===== src/rtl/bcd_timer_pkg.sv =====
// Shared encodings and helpers for the BCD stopwatch core and its BCD stepper.
package bcd_timer_pkg;

  typedef enum logic [1:0] {
    ST_IDLE  = 2'd0,
    ST_RUN   = 2'd1,
    ST_PAUSE = 2'd2,
    ST_LAP   = 2'd3
  } state_e;

  localparam logic [3:0] BCD_NINE = 4'h9;
  localparam int DIGITS_MIN = 1;
  localparam int DIGITS_MAX = 8;

  function automatic bit digits_ok(input int d);
    return (d >= DIGITS_MIN) && (d <= DIGITS_MAX);
  endfunction

endpackage


===== src/rtl/bcd_stopwatch_core_if.sv =====
// Pulse/level controls into the stopwatch and its display-facing outputs.
// Controls are single-cycle pulses sampled on every clk edge; there is no back-pressure.
interface bcd_stopwatch_core_if #(
  parameter int DIGITS = 2
);
  logic                start_p;
  logic                lap_p;
  logic                clr_p;
  logic                dir;
  logic [4*DIGITS-1:0] count;
  logic [4*DIGITS-1:0] shown;
  logic [1:0]          state;
  logic                tick;
  logic                wrap_p;

  modport master (
    output start_p, lap_p, clr_p, dir,
    input  count, shown, state, tick, wrap_p
  );

  modport slave (
    input  start_p, lap_p, clr_p, dir,
    output count, shown, state, tick, wrap_p
  );
endinterface


===== src/rtl/bcd_step.sv =====
// Combinational one-unit BCD increment/decrement with wrap at LIMIT (up) or 0 (down).
module bcd_step
  import bcd_timer_pkg::*;
#(
  parameter int DIGITS = 2
) (
  input  logic [4*DIGITS-1:0] value_i,
  input  logic                dir_i,
  input  logic [4*DIGITS-1:0] limit_i,
  output logic [4*DIGITS-1:0] next_o,
  output logic                wrapped_o
);

  logic [3:0] digit;
  logic       carry;

  always_comb begin
    next_o    = value_i;
    wrapped_o = 1'b0;
    digit     = 4'h0;
    carry     = 1'b1;
    if (!dir_i && (value_i == limit_i)) begin
      next_o    = '0;
      wrapped_o = 1'b1;
    end else if (dir_i && (value_i == '0)) begin
      next_o    = limit_i;
      wrapped_o = 1'b1;
    end else begin
      // Ripple carry/borrow digit by digit so no binary intermediate ever appears.
      for (int i = 0; i < DIGITS; i++) begin
        digit = value_i[4*i +: 4];
        if (carry) begin
          if (!dir_i) begin
            if (digit == BCD_NINE) digit = 4'h0;
            else begin
              digit = digit + 4'h1;
              carry = 1'b0;
            end
          end else begin
            if (digit == 4'h0) digit = BCD_NINE;
            else begin
              digit = digit - 4'h1;
              carry = 1'b0;
            end
          end
        end
        next_o[4*i +: 4] = digit;
      end
    end
  end

endmodule


===== src/rtl/bcd_stopwatch_core.sv =====
// N-digit BCD stopwatch: run/pause/lap FSM, tick prescaler, live count and lap hold.
module bcd_stopwatch_core
  import bcd_timer_pkg::*;
#(
  parameter int                  DIGITS   = 2,
  parameter int                  TICK_MAX = 10_000_000 - 1,
  parameter logic [4*DIGITS-1:0] LIMIT    = {DIGITS{4'h9}}
) (
  input  logic                 clk,
  input  logic                 rst,
  bcd_stopwatch_core_if.slave  sw
);

  localparam int             PW      = (TICK_MAX < 2) ? 1 : $clog2(TICK_MAX + 1);
  localparam logic [PW-1:0]  PRE_MAX = PW'(TICK_MAX);

  if (!digits_ok(DIGITS)) begin : g_bad_digits
    $error("bcd_stopwatch_core: DIGITS must be 1..8");
  end

  state_e              state_q, state_d;
  logic [4*DIGITS-1:0] count_q, count_d;
  logic [4*DIGITS-1:0] lap_q, lap_d;
  logic [PW-1:0]       pre_q, pre_d;
  logic                wrap_q, wrap_d;
  logic [4*DIGITS-1:0] step_next;
  logic                step_wrap;
  logic                running;
  logic                tick;

  bcd_step #(.DIGITS(DIGITS)) u_step (
    .value_i   (count_q),
    .dir_i     (sw.dir),
    .limit_i   (LIMIT),
    .next_o    (step_next),
    .wrapped_o (step_wrap)
  );

  assign running = (state_q == ST_RUN) || (state_q == ST_LAP);
  assign tick    = running && (pre_q == PRE_MAX);

  always_ff @(posedge clk or posedge rst) begin
    if (rst) begin
      state_q <= ST_IDLE;
      count_q <= '0;
      lap_q   <= '0;
      pre_q   <= '0;
      wrap_q  <= 1'b0;
    end else begin
      state_q <= state_d;
      count_q <= count_d;
      lap_q   <= lap_d;
      pre_q   <= pre_d;
      wrap_q  <= wrap_d;
    end
  end

  // Tick and prescaler act on the current state, so a tick coinciding with a
  // start/lap pulse still lands; only clear overrides it.
  always_comb begin
    state_d = state_q;
    count_d = count_q;
    lap_d   = lap_q;
    pre_d   = pre_q;
    wrap_d  = 1'b0;
    if (sw.clr_p) begin
      state_d = ST_IDLE;
      count_d = '0;
      lap_d   = '0;
      pre_d   = '0;
    end else begin
      if (state_q == ST_IDLE) pre_d = '0;
      else if (running)       pre_d = tick ? '0 : pre_q + PW'(1);
      if (tick) begin
        count_d = step_next;
        wrap_d  = step_wrap;
      end
      if (sw.start_p) begin
        case (state_q)
          ST_IDLE, ST_PAUSE: state_d = ST_RUN;
          default:           state_d = ST_PAUSE;
        endcase
      end else if (sw.lap_p) begin
        if (state_q == ST_RUN) begin
          state_d = ST_LAP;
          lap_d   = count_q;
        end else if (state_q == ST_LAP) begin
          state_d = ST_RUN;
        end
      end
    end
  end

  assign sw.count  = count_q;
  assign sw.shown  = (state_q == ST_LAP) ? lap_q : count_q;
  assign sw.state  = state_q;
  assign sw.tick   = tick;
  assign sw.wrap_p = wrap_q;

endmodule


===== src/flat_wrapper.sv =====
// flat-port wrapper written by rule: the top's interface ports become plain ports
module bcd_stopwatch_core_flat import bcd_timer_pkg::*;
#(
  parameter int                  DIGITS   = 2,
  parameter int                  TICK_MAX = 10_000_000 - 1,
  parameter logic [4*DIGITS-1:0] LIMIT    = {DIGITS{4'h9}}
)
  (clk, rst, sw_start_p, sw_lap_p, sw_clr_p, sw_dir, sw_count, sw_shown, sw_state, sw_tick, sw_wrap_p);
  bcd_stopwatch_core_if #(.DIGITS(DIGITS)) sw_i ();
  input  logic clk;
  input  logic rst;
  input wire logic [$bits(sw_i.start_p)-1:0] sw_start_p;
  input wire logic [$bits(sw_i.lap_p)-1:0] sw_lap_p;
  input wire logic [$bits(sw_i.clr_p)-1:0] sw_clr_p;
  input wire logic [$bits(sw_i.dir)-1:0] sw_dir;
  output wire logic [$bits(sw_i.count)-1:0] sw_count;
  output wire logic [$bits(sw_i.shown)-1:0] sw_shown;
  output wire logic [$bits(sw_i.state)-1:0] sw_state;
  output wire logic [$bits(sw_i.tick)-1:0] sw_tick;
  output wire logic [$bits(sw_i.wrap_p)-1:0] sw_wrap_p;
  assign sw_i.start_p = sw_start_p;
  assign sw_i.lap_p = sw_lap_p;
  assign sw_i.clr_p = sw_clr_p;
  assign sw_i.dir = sw_dir;
  assign sw_count = sw_i.count;
  assign sw_shown = sw_i.shown;
  assign sw_state = sw_i.state;
  assign sw_tick = sw_i.tick;
  assign sw_wrap_p = sw_i.wrap_p;
  bcd_stopwatch_core #(.DIGITS(DIGITS), .TICK_MAX(TICK_MAX), .LIMIT(LIMIT)) u_core (.clk(clk), .rst(rst), .sw(sw_i));
endmodule

===== config.mk =====
export PLATFORM = ihp-sg13g2
export DESIGN_NAME = bcd_stopwatch_core_flat
export DESIGN_NICKNAME = d
export VERILOG_FILES = /design/src/rtl/bcd_timer_pkg.sv /design/src/rtl/bcd_stopwatch_core_if.sv /design/src/rtl/bcd_step.sv /design/src/rtl/bcd_stopwatch_core.sv /design/src/flat_wrapper.sv
export SDC_FILE = /design/constraint.sdc
export NUM_CORES = 1
export LEC_CHECK = 0
export ABC_AREA = 1
export BUFFER_PORTS_ARGS = -buffer_cell sg13g2_buf_2
export CAP_MARGIN = 0
export CORE_UTILIZATION = 35
export DETAILED_ROUTE_END_ITERATION = 8
export GPL_ROUTABILITY_DRIVEN = 0
export GPL_TIMING_DRIVEN = 0
export PLACE_DENSITY = 0.57
export SLEW_MARGIN = 10
export SYNTH_ARGS = -nofsm -noshare
export SYNTH_HDL_FRONTEND = slang
export SYNTH_SLANG_ARGS = --single-unit

===== constraint.sdc =====
create_clock -name clk -period 2.1 [get_ports clk]
set_clock_uncertainty 0.1 [all_clocks]
set_input_delay 0.105 -clock clk [delete_from_list [all_inputs] [get_ports clk]]
set_output_delay 0.105 -clock clk [all_outputs]
set_load 0.02 [all_outputs]

======== Yosys cells after proc, flatten, opt, wreduce, memory -nomap -nowiden ========
Cells that the tools add are included.
cells by class
  add/sub/neg operators ................... 5
  equal/unequal tests ..................... 8
  multiplexer cells ....................... 35
  reduce and logical (&&, ||, !) cells .... 20
operator list
  kind                   count
  $mux 24                4
  $mux 8                 9
  $mux 4                 7
  $add 24x1->24 const B  1
  $eq 24x24->1 const B   1
  $mux 2                 6
  $mux 1                 9
  $add 4x1->4 const B    2
  $eq 4x4->1 const B     2
  $eq 8x8->1 const B     1
  $logic_not 4->1        2
  $logic_not 8->1        1
  $reduce_bool 4->1      2
  $sub 4x1->4 const B    2
  $reduce_bool 2->1      3
  $reduce_bool 3->1      2
  $eq 2x2->1 const B     2
  $reduce_and 2->1       2
  $logic_and 1x1->1      3
  $reduce_and 3->1       1
  $eq 2x1->1 const B     1
  $logic_not 2->1        1
  $ne 2x1->1 const B     1
  $reduce_or 2->1        1
  other kinds (2)        2
word-level totals
  register bits ........................... 43
  input port bits ......................... 6
  output and inout port bits .............. 20
  word-level logic and storage cells ...... 74

======== Depth between registers and ports, before layout ========
Gate-level depths: netlist of the first run.
  word-level depth ........................ 10
  gate-level depth with buffers ........... 13

======== Cells and area by module ========
A second synthesis of the first run with hierarchy kept.
unflattened totals
  cell total of the unflattened synthesis .. 378
  area total of the unflattened synthesis .. 4819.0 µm²
modules (own cells, without submodules)
  module              times used  cells each  area each (µm²)  sequential area each (µm²)
  bcd_stopwatch_core  1           273         3942.7           2106.5
  bcd_step            1           105         876.3            0.0

======== Worst setup path after synthesis of the first run ========
No wires, ideal clock.
  path kind ............................... register to register
  start ................................... register u_core.state_q[0], in the netlist u_core.sw.state[0]
  end ..................................... register u_core.count_q[5], in the netlist u_core.sw.count[5]
  library setup time ...................... 118 ps
  data arrival time ....................... 1174 ps
  slack ................................... 708 ps
  stages on the path, launching flop included .. 9
  period minus slack after synthesis ...... 1392 ps
  cell sequence ........................... dfrbpq_1 > inv_2 > nor4_1 > nand3_1 > nor3_2 > nand2_2 > nor2b_2 > nor2b_2 > a21o_1
between the ends
  longest elaborated chain between the ends .. 5
  elaborated cells on any way between the ends .. 6
ends and longest elaborated chain
  element                                          line                      RTL
  start: declaration                               bcd_stopwatch_core.sv:21  state_e state_q, state_d;
  start signal: assignment                         bcd_stopwatch_core.sv:50  state_q <= state_d;
  $eq 2x1->1 / $eq 2x2->1 (equally long branches)  bcd_stopwatch_core.sv:39  assign running = (state_q == ST_RUN) || (state_q == ST_LAP);
  $logic_or 1x1->1 (*)                             bcd_stopwatch_core.sv:39
  $logic_and 1x1->1 (*)                            bcd_stopwatch_core.sv:40  assign tick = running && (pre_q == PRE_MAX);
  net sw_tick                                      flat_wrapper.sv:19        output wire logic [$bits(sw_i.tick)-1:0] sw_tick;
  $reduce_bool 2->1 (no source line) (*)           n/a
  $reduce_and 2->1 (no source line) (*)            n/a
  end signal: assignment                           bcd_stopwatch_core.sv:51  count_q <= count_d;
  end: declaration                                 bcd_stopwatch_core.sv:22  logic [4*DIGITS-1:0] count_q, count_d;
The timed path passes the listed nets; every way through them passes the cells marked *.
A chain may end at the register's enable or synchronous reset.

======== Final worst setup path of the first run ========
  start ................................... register u_core.state_q[0], in the netlist u_core.sw.state[0]
  end ..................................... output port sw_shown[1]
between the ends
  longest elaborated chain between the ends .. 2
ends and longest elaborated chain
  element           line                      RTL
  $eq 2x2->1        bcd_stopwatch_core.sv:95  assign sw.shown = (state_q == ST_LAP) ? lap_q : count_q;
  $mux 8            bcd_stopwatch_core.sv:95
  end: declaration  flat_wrapper.sv:17        output wire logic [$bits(sw_i.shown)-1:0] sw_shown;
Every way passes these cells.

==> results of run 1 <==
logic make-up after synthesis:
group	after synthesis
AND/OR/NAND/NOR	155
buffers and inverters	54
AO/OA/AOI/OAI	56
XOR/XNOR	3
flip-flops	43
worst min-delay path by stage:
stage	start	endpoint	slack, ns	cells after the start
5_1_grt	sw_clr_p	u_core.sw.count[0]	0.04	4
3_3_place_gp	sw_start_p	u_core.sw.state[0]	0.16	2
4_1_cts	sw_clr_p	u_core.sw.count[0]	0.03	4
6_report	sw_clr_p	u_core.sw.count[0]	0.04	4
3_5_place_dp	sw_start_p	u_core.sw.state[0]	0.17	2
2_1_floorplan	sw_start_p	u_core.sw.state[0]	0.08	1
layout make-up:
class                   instances  area [um^2]  share of cell area
clock buffers                   9          131              0.0272
plain buffers                   3         21.8             0.00454
inverters                      51          283              0.0590
clock inverters                 5         27.2             0.00567
repair buffers                 38          330              0.0688
flip-flops and latches         43         2110               0.439
multi-input cells             214         1900               0.396
stage by stage:
step / instance area (um^2) / std cells / hold WS [ns] / utilization
detailed placement: 4620 / 348 / 0.165 / 0.396
CTS: 4800 / 363 / 0.0338 / 0.411
global route: 4800 / 363 / 0.0407 / 0.411
finish: 4800 / 363 / 0.0358 / 0.411
floorplan: 4310 / 311 / 0.0811 / -
global placement: 4540 / 336 / 0.162 / 0.388
tightest hold or removal path: cells and delay by family:
kind,cells,cell delay [ns]
buf+inv,1,0.08
compound gates,1,0.04
simple gates,2,0.11
registers in the layout, summed over array words and instances (netlist names):
signal and count:
u_core.lap_q 8, u_core.sw.count 8, u_core.sw.wrap_p 1, u_core.pre_q 24, u_core.sw.state 2
metal layers:
| layer | up-vias | part of all wire | global-route usage |
|---|---|---|---|
| Metal5 | - | 0 | 0 |
| Metal4 | 0 | 0.0087 | 0 |
| Metal2 | 974 | 0.52 | 0.131 |
| Metal1 | 1155 | - | - |
| Metal3 | 15 | 0.47 | 0.0934 |
repair_timing:
action                                  4_1_cts  5_1_grt
hold buffers                                  1        0
hold endpoints to repair                      1        0
endpoints found under the setup margin        0        0
cell usage in the layout, fill, tap and decap left out:
cell,Yosys,layout
and2_1,1,1
buf_4,0,9
buf_2,0,25
inv_1,48,53
nor2b_1,4,4
a21oi_1,12,12
nor2_2,3,3
xnor2_1,3,3
nor3_1,15,15
nand2_2,6,6
nand3_1,18,18
nand2_1,51,51
and3_1,1,1
inv_2,3,3
nor4_1,10,10
a221oi_1,1,1
a22oi_1,2,2
nor2_1,36,36
a21o_1,4,4
nor3_2,2,2
dlygate4sd3_1,0,1
dfrbpq_1,43,43
nand4_1,4,4
buf_1,3,15
nor2b_2,4,4
o21ai_1,37,37
power by group through the flow:
stage / logic, mW / registers, mW / clock network (mW)
final: 0.0967 / 1.14 / 0.355
after global routing: 0.109 / 1.14 / 0.399
after CTS: 0.0973 / 1.14 / 0.363
after detailed placement: 0.0956 / 1.15 / 0
after global placement: 0.0894 / 1.15 / 0
after floorplan: 0.0566 / 1.15 / 0
==> results.md, run 1 <==
* Pwr per Cell Area at 331 nW/um^2
* Slowest cell on crit path: nand2_1
* Critical Path AT at 1.55 ns
* Switching share of power at 0.171
* H-tree Lvls at 3
* Area Overhead vs Synth at 11.3%
* Vias in the first global route at 2313
* Rel. slew slack at 0.869
* Most used cell along the critical path: buf_1
* Fraction of the mapped netlist area in compound gates at 0.123
* Worst Path Max Fanout at 8
* Initial DRC Count at 117
* Logic gate share of total power at 0.061
* Fill cells at 742
* Sum Neg Setup Slack at 0 ns
* Worst r2r src: u_core.pre_q[1]
* Crit path from: u_core.sw.state[0]
* CTS sink cnt at 43
* Post-CTS setup buffer count at 0
* First-pass GRT wire length at 13600 um
* P_int at 1.32 mW
* Synthesized net count at 317
* Pre-CTS setup slack at 0.546 ns
* #FFs+latches synth at 43
* CTS tree: done
* Critical Path Sink: sw_shown[1]
* Number of I/O pins at 26
* Sequential share of power at 0.716
* Post-synthesis sequential area ratio at 0.489
* CP cell instances: buf_1 -> buf_1 -> nand2_1 -> buf_1 -> buf_1 -> o21ai_1 -> buf_2
* DR vias/cell at 5.91
* Initial DRT Pass Iterations at 4
* Worst-Margin Slew at 0.328 ns
* Share of layout cells above drive strength 1 at 0.143
* Top cells by area, synth: dfrbpq_1 49%, nand2_1 8.6%, o21ai_1 7.8%
* Pins over their fanout limit at 0
* Tcrit/Tclk final at 0.837
* Metal2 wire length at 4160 um
* Hold WC Path Type: in2reg
* Die Ht at 146 um
* Post-layout total power at 1.59 mW
* Largest family of logic cells by synthesized area: simple AND/OR/NAND/NOR gates
* Area leader, netlist: dfrbpq_1
* Max VDD drop at 3700 uV
* Worst path top cell family by delay: buffers and inverters
* Core region area at 11700 um^2
* Psw at 271 uW
* Synth Area per Inst at 13.9 um^2
* CTS root buffer: buf_4
* Status: finished clean
* Synth warnings at 1
* RSZ-0062 raised after global routing: false
* CTS clk-pin slew, worst paths at 0.05 ns
* Final nets at 366
* Post-Synthesis Cells at 311
* Tapcell count at 0
* Hpwl dp at 6130 um
* CP bufs+invs at 5
* Count leader, synth: nand2_1
* I/O Buffers at 25
* Commonest cells in the netlist: 51 x nand2_1, 48 x inv_1, 43 x dfrbpq_1, 37 x o21ai_1, 36 x nor2_1
* Delay of the slowest critical-path stage at 0.24 ns
* Diode count at 0
* R2r worst-path depth at 8
* R2R setup slack at 0.56 ns
* Total wire length at 8010 um
* Initial Util at 0.369
* Total die area at 21300 um^2
* WS Path Type: reg2out
* Clock Tree Buf Depth at 2
* Max cap viols at 0
* Routed len/inst at 22.1 um
* Metal4 WL at 70 um
* Post-synthesis simple-gate area fraction at 0.307
* XOR/XNOR share of the synthesized area at 0.0101
* Site Rows at 28
* Clock share of power at 0.224
* Worst EP required at 1.89 ns
* GRT overflow at 0
* Final-report max-slew violation count at 0
* WL Metal3 at 3780 um
* Routed Antenna Nets at 0
* Initial antenna violation count at 0
* Post-CTS resize count at 0
* Worst setup SP type: register
* Yosys cell types at 23
* Largest net degree at the start of global routing at 9
* Final worst slack at 0.342 ns
* DR DRC count at 0
* Main synth FF type: dfrbpq_1
* Final hold viol count at 0
* Minimum clock period at 1.76 ns
* Max Freq at 569 MHz
* Via count at 2144
* Netlist Area Pre-Place at 4310 um^2
* Levels on crit path at 7
* Final setup viols at 0
* Leakage Power at 445 nW
* CTS buffer count at 9
* Multiplexer share of the synthesized area at 0
* GRT Util Overall at 0.0550
* Die W at 146 um
* Clk Latency, worst-skew pair at 0.23 ns
* Setup crit end kind: primary output
* Area share of the largest cell type after synthesis at 0.489
* RR Endpoint: u_core.sw.count[5]
(Power assumes the default switching activity.)
==> inputs of run 2 (changes only) <==
Settings changed: PLACE_DENSITY 0.57 to 0.59.
Clock period 2.1 ns to 1.5 ns, I/O delays scaled along.
==> run 2 against run 1 <==
  * Combinational power is 49% higher
  * Total power is 41% higher
  * Flip-flop and latch count stayed put
  * Register-to-register slack worse by 0.44 ns
  * Critical path depth stayed put
  * Cell area is 3.9% higher
  * Hold slack worse by 0.015 ns
  * Non-clock buffer count is 12 higher
  * Global-route usage is 0.094 points higher
  * Wire length is 5.3% higher
==> results.md, run 2 (synthesis gave the netlist of run 1 again) <==
* Status: finished clean
* Most Crowded Layer GR: Metal2
* Logic gate share of total power at 0.065 (+0.004)
* Die W at 146 um (unchanged)
* CTS sink cnt at 43 (unchanged)
* Die Ht at 146 um (unchanged)
* Rel. slew slack at 0.862 (-0.00749)
* Initial antenna violation count at 0 (unchanged)
* Commonest non-fill, non-tap cell in the layout: inv_1
* I/O Buffers at 25 (unchanged)
* Final setup viols at 0 (unchanged)
* CTS buffer count at 9 (unchanged)
* Total wire length at 8430 um (+5.3%)
* First-pass GRT wire length at 13700 um (+1.2%)
* Largest register FFs at 24 (unchanged)
* RSZ-0062 raised after global routing: true
* Routed len/inst at 22.5 um (+1.9%)
* Max Freq at 724 MHz
* Hold_ws at 0.0205 ns (-0.0154 ns)
* Metal2 Use GR at 0.141 (+0.0102)
* Initial Util at 0.369 (unchanged)
* Routed Antenna Nets at 0 (unchanged)
* Pins over their fanout limit at 0 (unchanged)
* Minimum clock period at 1.38 ns
* Number of I/O pins at 26 (unchanged)
* DR vias/cell at 5.99 (+1.5%)
* Site Rows at 28 (unchanged)
* Core region area at 11700 um^2 (unchanged)
* DR DRC count at 0 (unchanged)
* Metal3 Track Usage GR at 0.0889 (-0.00442)
* Hold WC Path Type: in2reg
* Delay of the slowest critical-path stage at 0.21 ns (-0.03 ns)
* Clock Tree Buf Depth at 2 (unchanged)
* Leakage Power at 431 nW (-3.2%)
* Hpwl dp at 6280 um (+2.5%)
* Share of layout cells above drive strength 1 at 0.189 (+0.0461)
* Area Overhead vs Synth at 15.7%
* Largest net degree at the start of global routing at 9 (unchanged)
* Via count at 2247 (+4.8%)
* Sequential share of power at 0.715 (about the same)
* Psw at 378 uW (+39%)
* Switching share of power at 0.169 (-0.00156)
* Clk Latency, worst-skew pair at 0.23 ns (about the same)
* GR Util Metal4 at 0 (unchanged)
* Critical Path AT at 1.21 ns (-0.34 ns)
* Setup crit end kind: primary output
* Worst Path Max Fanout at 8 (unchanged)
* Tcrit/Tclk final at 0.921
* Pwr per Cell Area at 448 nW/um^2 (+35%)
* Slowest cell on crit path: dfrbpq_2
* Max cap viols at 0 (unchanged)
* CTS clk-pin slew, worst paths at 0.04 ns (about the same)
* CTS root buffer: buf_4
* Final-report max-slew violation count at 0 (unchanged)
* GRT overflow at 0 (unchanged)
* Initial DRC Count at 154 (+32%)
* Tapcell count at 0 (unchanged)
* Biggest register: u_core.pre_q
* P_int at 1.85 mW (+41%)
* Post-layout total power at 2.23 mW (+41%)
* Initial DRT Pass Iterations at 4 (unchanged)
* CP cell instances: buf_1 -> buf_4 -> nand2_2 -> buf_1 -> buf_2 -> o21ai_1 -> buf_2
* Worst EP required at 1.32 ns (-0.57 ns)
* Worst setup SP type: register
* Final hold viol count at 0 (unchanged)
* Commonest non-fill, non-tap cells in the layout: 53 x inv_1, 47 x nand2_1, 38 x dfrbpq_1
* Worst-Margin Slew at 0.347 ns (+0.0188 ns)
* Vias in the first global route at 2263 (-2.2%)
* Diode count at 0 (unchanged)
* Clock share of power at 0.220 (-0.004)
* Final nets at 378 (+3.3%)
* CTS tree: done
* GRT Util Overall at 0.0559 (+0.000936)
* H-tree Lvls at 3 (unchanged)
* Max VDD drop at 2600 uV (-30%)
* WS Path Type: reg2out
* Total die area at 21300 um^2 (unchanged)
[run 2: cell types whose count changed in the layout (fill, tap and decap cells not counted), sizes merged]
cell / delta
buf: +11
dlygate4sd3: +1
[run 2: final cells by class]
type,instances,area (um^2)
Buffer,3,21.8
Clock buffer,9,131
Clock inverter,5,27.2
Fill cell,758,6700
Inverter,51,283
Multi-Input combinational cell,214,1950
Sequential cell,43,2120
Timing Repair Buffer,50,459
[run 2: power by group through the flow]
stage                     sequential [mW]  combinational, mW  clock (mW)
after global placement               1.61              0.123           0
after global routing                 1.60              0.163       0.554
after CTS                            1.59              0.139       0.508
final                                1.60              0.144       0.491
after detailed placement             1.61              0.134           0
after floorplan                      1.61             0.0793           0
[run 2: stage by stage]
| stage | instance area (um^2) | setup slack [ns] | setup TNS (ns) | utilization | std cells |
|---|---|---|---|---|---|
| floorplan | 4310 | 0.108 | 0 | - | 311 |
| global placement | 4540 | -0.00726 | -0.0249 | 0.388 | 336 |
| detailed placement | 4620 | -0.0440 | -0.0440 | 0.396 | 348 |
| CTS | 4860 | 0.0102 | 0 | 0.416 | 367 |
| global route | 4990 | -0.0140 | -0.0269 | 0.427 | 375 |
| finish | 4990 | 0.118 | 0 | 0.427 | 375 |
[run 2: layer usage]
layer   vias to the layer above  routed length [um]
Metal1                     1179                   -
Metal2                     1033                4400
Metal3                       35                3820
Metal4                        0                 214
Metal5                        -                   0
[run 2: what timing repair did]
| action | CTS | global route |
|---|---|---|
| hold buffers | 2 | 0 |
| resized for setup | 3 | 15 |
| endpoints found under the hold margin | 2 | 0 |
| endpoints found under the setup margin | 10 | 16 |
| setup buffers | 3 | 8 |
| pin swaps | 1 | 5 |
[run 2: final timing paths]
check / from / end / slack (ns) / cells past startpoint
worst max-delay path: u_core.sw.state[0] / sw_shown[1] / 0.12 / 7
worst min-delay path: sw_clr_p / u_core.sw.count[0] / 0.02 / 4
max in group asynchronous: rst / u_core.sw.count[3] / 0.60 / 5
min in group asynchronous: rst / u_core.sw.state[1] / 0.15 / 3
worst min register to register: u_core.pre_q[18] / u_core.pre_q[18] / 0.21 / 1
worst max register to register: u_core.pre_q[9] / u_core.pre_q[23] / 0.12 / 11
[run 2: critical path: cells and delay by family (launching register included)]
family                 cells  cell delay, ns
buffers and inverters      5            0.58
AOI/OAI and AO/OA          1            0.13
DFF                        1            0.21
and+or+nand+nor            1            0.06
==> inputs of run 3 (changes only) <==
Settings changed: PLACE_DENSITY 0.59 to 0.58, SYNTH_HIERARCHICAL from default to 1.
==> run 3 against run 2 <==
  * Synthesized cell count grew 22%
  * Combinational power grew 8%
  * Hold slack gained 0.040 ns
  * Global-route usage decreased by 0.16 points
  * First-iteration DRC count decreased by 31%
  * Flip-flop and latch count did not move
  * Largest cell class is now multi-input gates
==> results.md, run 3 <==
* First-pass GRT wire length at 14800 um (+8.0%)
* Area leader, netlist: dfrbpq_1
* Hpwl dp at 7050 um (+12%)
* Pwr per Cell Area at 387 nW/um^2 (-14%)
* Sum Neg Setup Slack at 0 ns (unchanged)
* Post-synthesis sequential area ratio at 0.437 (-0.0517)
* Total wire length at 9290 um (+10%)
* CTS tree: done
* Clk Latency, worst-skew pair at 0.22 ns (about the same)
* Largest register FFs at 24 (unchanged)
* Die W at 152 um (+4.4%)
* Number of I/O pins at 26 (unchanged)
* Main synth FF type: dfrbpq_1
* #FFs+latches synth at 43 (unchanged)
* Post-Synthesis Cells at 378 (+22%)
* Commonest non-fill, non-tap cells in the layout: 70 x inv_1, 65 x nand2_1, 48 x o21ai_1
* Pins over their fanout limit at 0 (unchanged)
* Delay of the slowest critical-path stage at 0.24 ns (+0.03 ns)
* Critical Path AT at 1.51 ns (+0.30 ns)
* Slowest cell on crit path: nand4_1
* Routed Antenna Nets at 0 (unchanged)
* WS Path Type: reg2reg
* Share of layout cells above drive strength 1 at 0.169 (-0.0202)
* Die Ht at 152 um (+4.4%)
* Top cells by area, synth: dfrbpq_1 44%, nand2_1 11%, o21ai_1 9.0%
* GRT overflow at 0 (unchanged)
* Worst EP required at 1.51 ns (+0.19 ns)
* Hold WC Path Type: in2reg
* Count leader, synth: nand2_1
* Netlist Area Pre-Place at 4820 um^2 (+12%)
* Max Freq at 670 MHz (-7.4%)
* Area share of the largest cell type after synthesis at 0.437 (-0.0517)
* Worst Path Max Fanout at 3 (-5)
* Final-report max-slew violation count at 0 (unchanged)
* CTS sink cnt at 43 (unchanged)
* Via count at 2589 (+15%)
* Site Rows at 30 (+7.1%)
* CTS clk-pin slew, worst paths at 0.04 ns (about the same)
* Worst setup SP type: register
* CTS root buffer: buf_4
* Largest net degree at the start of global routing at 9 (unchanged)
* Post-Place Cells at 441 (+27%)
* Initial Util at 0.364 (-0.00445)
* DR vias/cell at 5.47 (-8.7%)
* Commonest cells in the netlist: 71 x nand2_1, 67 x inv_1, 48 x o21ai_1, 43 x dfrbpq_1, 34 x nor2_1
* Final setup viols at 0 (unchanged)
* Initial antenna violation count at 0 (unchanged)
* DR DRC count at 0 (unchanged)
* Yosys cell types at 28 (+22%)
* H-tree Lvls at 3 (unchanged)
* Synth warnings at 5 (+4)
* Leakage Power at 479 nW (+11%)
* Hold_ws at 0.0601 ns (+0.0396 ns)
* Setup crit end kind: register
* Initial DRT Pass Iterations at 5 (+1)
* Total die area at 23200 um^2 (+8.9%)
* Worst-Margin Slew at 0.278 ns (-0.0691 ns)
* Rel. slew slack at 0.889 (+0.0276)
* Layout Cells excl Fill at 473 (+26%)
* Tapcell count at 0 (unchanged)
* RSZ-0062 raised after global routing: true
* Tcrit/Tclk final at 0.995 (+0.0737)
* Max VDD drop at 11300 uV (+330%)
* Fill cells at 870 (+15%)
* I/O Buffers at 25 (unchanged)
* CTS buffer count at 9 (unchanged)
* Routed len/inst at 19.6 um (-13%)
* Footprint of the multi-input gates at 2330 um^2 (+19%)
* GRT Util Overall at 0.0544 (-0.00157)
* Final nets at 476 (+26%)
* Status: finished clean
* Diode count at 0 (unchanged)
* Clock Tree Buf Depth at 2 (unchanged)
* Synth Area per Inst at 12.7 um^2 (-8.0%)
* Vias in the first global route at 2554 (+13%)
* Initial DRC Count at 106 (-31%)
* CP cell instances: nand2_2 -> nor2_2 -> nand3_1 -> nor3_2 -> nand4_1 -> nor3_2 -> buf_1 -> nand3_1 -> nand2_1 -> nor2b_1
* Commonest non-fill, non-tap cell in the layout: inv_1
* Area Overhead vs Synth at 19.3%
* Reg area at 2120 um^2 (about the same)
* Biggest register: u_core/pre_q
* Minimum clock period at 1.49 ns (+0.111 ns)
* Final hold viol count at 0 (unchanged)
* Pre-CTS setup slack at -0.150 ns (-0.106 ns)
* Final worst slack at 0.00774 ns (-0.111 ns)
* Max cap viols at 0 (unchanged)
* Core region area at 13200 um^2 (+13%)
run 3: changes by cell type after synthesis, sizes merged, moves of 2 or more:
| cell | previous run | this run |
|---|---|---|
| a21oi | 12 | 23 |
| nand4 | 4 | 6 |
| nand2 | 57 | 77 |
| o21ai | 37 | 48 |
| nor4 | 10 | 1 |
| a21o | 4 | 0 |
| nor2b | 8 | 6 |
| and3 | 1 | 3 |
| nand3 | 18 | 22 |
| xnor2 | 3 | 5 |
| nor3 | 17 | 19 |
| nand2b | 0 | 5 |
| inv | 51 | 69 |
run 3: per-layer routing:
metal   routed length [um]  part of all wire  global-route usage
Metal2                5010              0.54               0.136
Metal3                4000              0.43              0.0871
Metal4                 287             0.031                   0
Metal5                   0                 0                   0
run 3: final timing paths:
check | from | cells after the start | endpoint | slack, ns
setup / recovery | u_core/pre_q[4] | 10 | u_core/pre_q[21] | 0.008
hold / removal | sw_lap_p | 5 | u_core/lap_q[6] | 0.06
setup reg to reg | u_core/pre_q[4] | 10 | u_core/pre_q[21] | 0.008
hold reg to reg | u_core/sw.count[1] | 2 | u_core/sw.count[1] | 0.20
max in group asynchronous | rst | 4 | u_core/pre_q[13] | 0.79
min in group asynchronous | rst | 3 | u_core/sw.count[4] | 0.17
run 3: timing repair:
action                     4_1_cts  5_1_grt
setup buffers                    3       12
setup endpoints to repair       24       31
cloned                           0        0
resized for setup                6       23
hold buffers                     3        0
pin swaps                        1       11
hold endpoints to repair         2        0
run 3: area by class of cell:
| type | count | area share |
|---|---|---|
| inverter | 69 | 0.0666 |
| multi-input combinational | 260 | 0.405 |
| tie | 20 | 0.0252 |
| buffer | 4 | 0.00568 |
| timing repair buffer | 63 | 0.102 |
| sequential | 43 | 0.368 |
| clock inverter | 5 | 0.00473 |
| clock buffer | 9 | 0.0227 |
run 3: report_power, final:
| group | switching [mW] | total [mW] | internal, mW |
|---|---|---|---|
| Combinational | 0.0976 | 0.155 | 0.0575 |
| Sequential | 0.00943 | 1.58 | 1.57 |
| Clock | 0.257 | 0.487 | 0.230 |
| Total | 0.364 | 2.22 | 1.86 |
run 3: per-stage QoR:
stage | util | cell area (um^2) | power (mW)
floorplan | - | 4950 | 1.69
global placement | 0.391 | 5180 | 1.72
detailed placement | 0.402 | 5320 | 1.73
CTS | 0.422 | 5580 | 2.22
global route | 0.435 | 5750 | 2.31
finish | 0.435 | 5750 | 2.22
run 3: logic make-up (layout without fill, tap and decap cells):
| group | after synthesis | after routing | synth area share |
|---|---|---|---|
| simple gates | 180 | 180 | 0.314 |
| compound gates | 75 | 75 | 0.145 |
| buf+inv | 73 | 150 | 0.0851 |
| flops | 43 | 43 | 0.437 |
| xor+xnor | 5 | 5 | 0.0151 |
| other cells | 2 | 20 | 0.00301 |
run 3: critical path, delay by kind of cell, from the launching register on:
kind          cells  cell delay (ns)
buf+inv           1             0.10
simple gates      9             0.98
flops             1             0.20
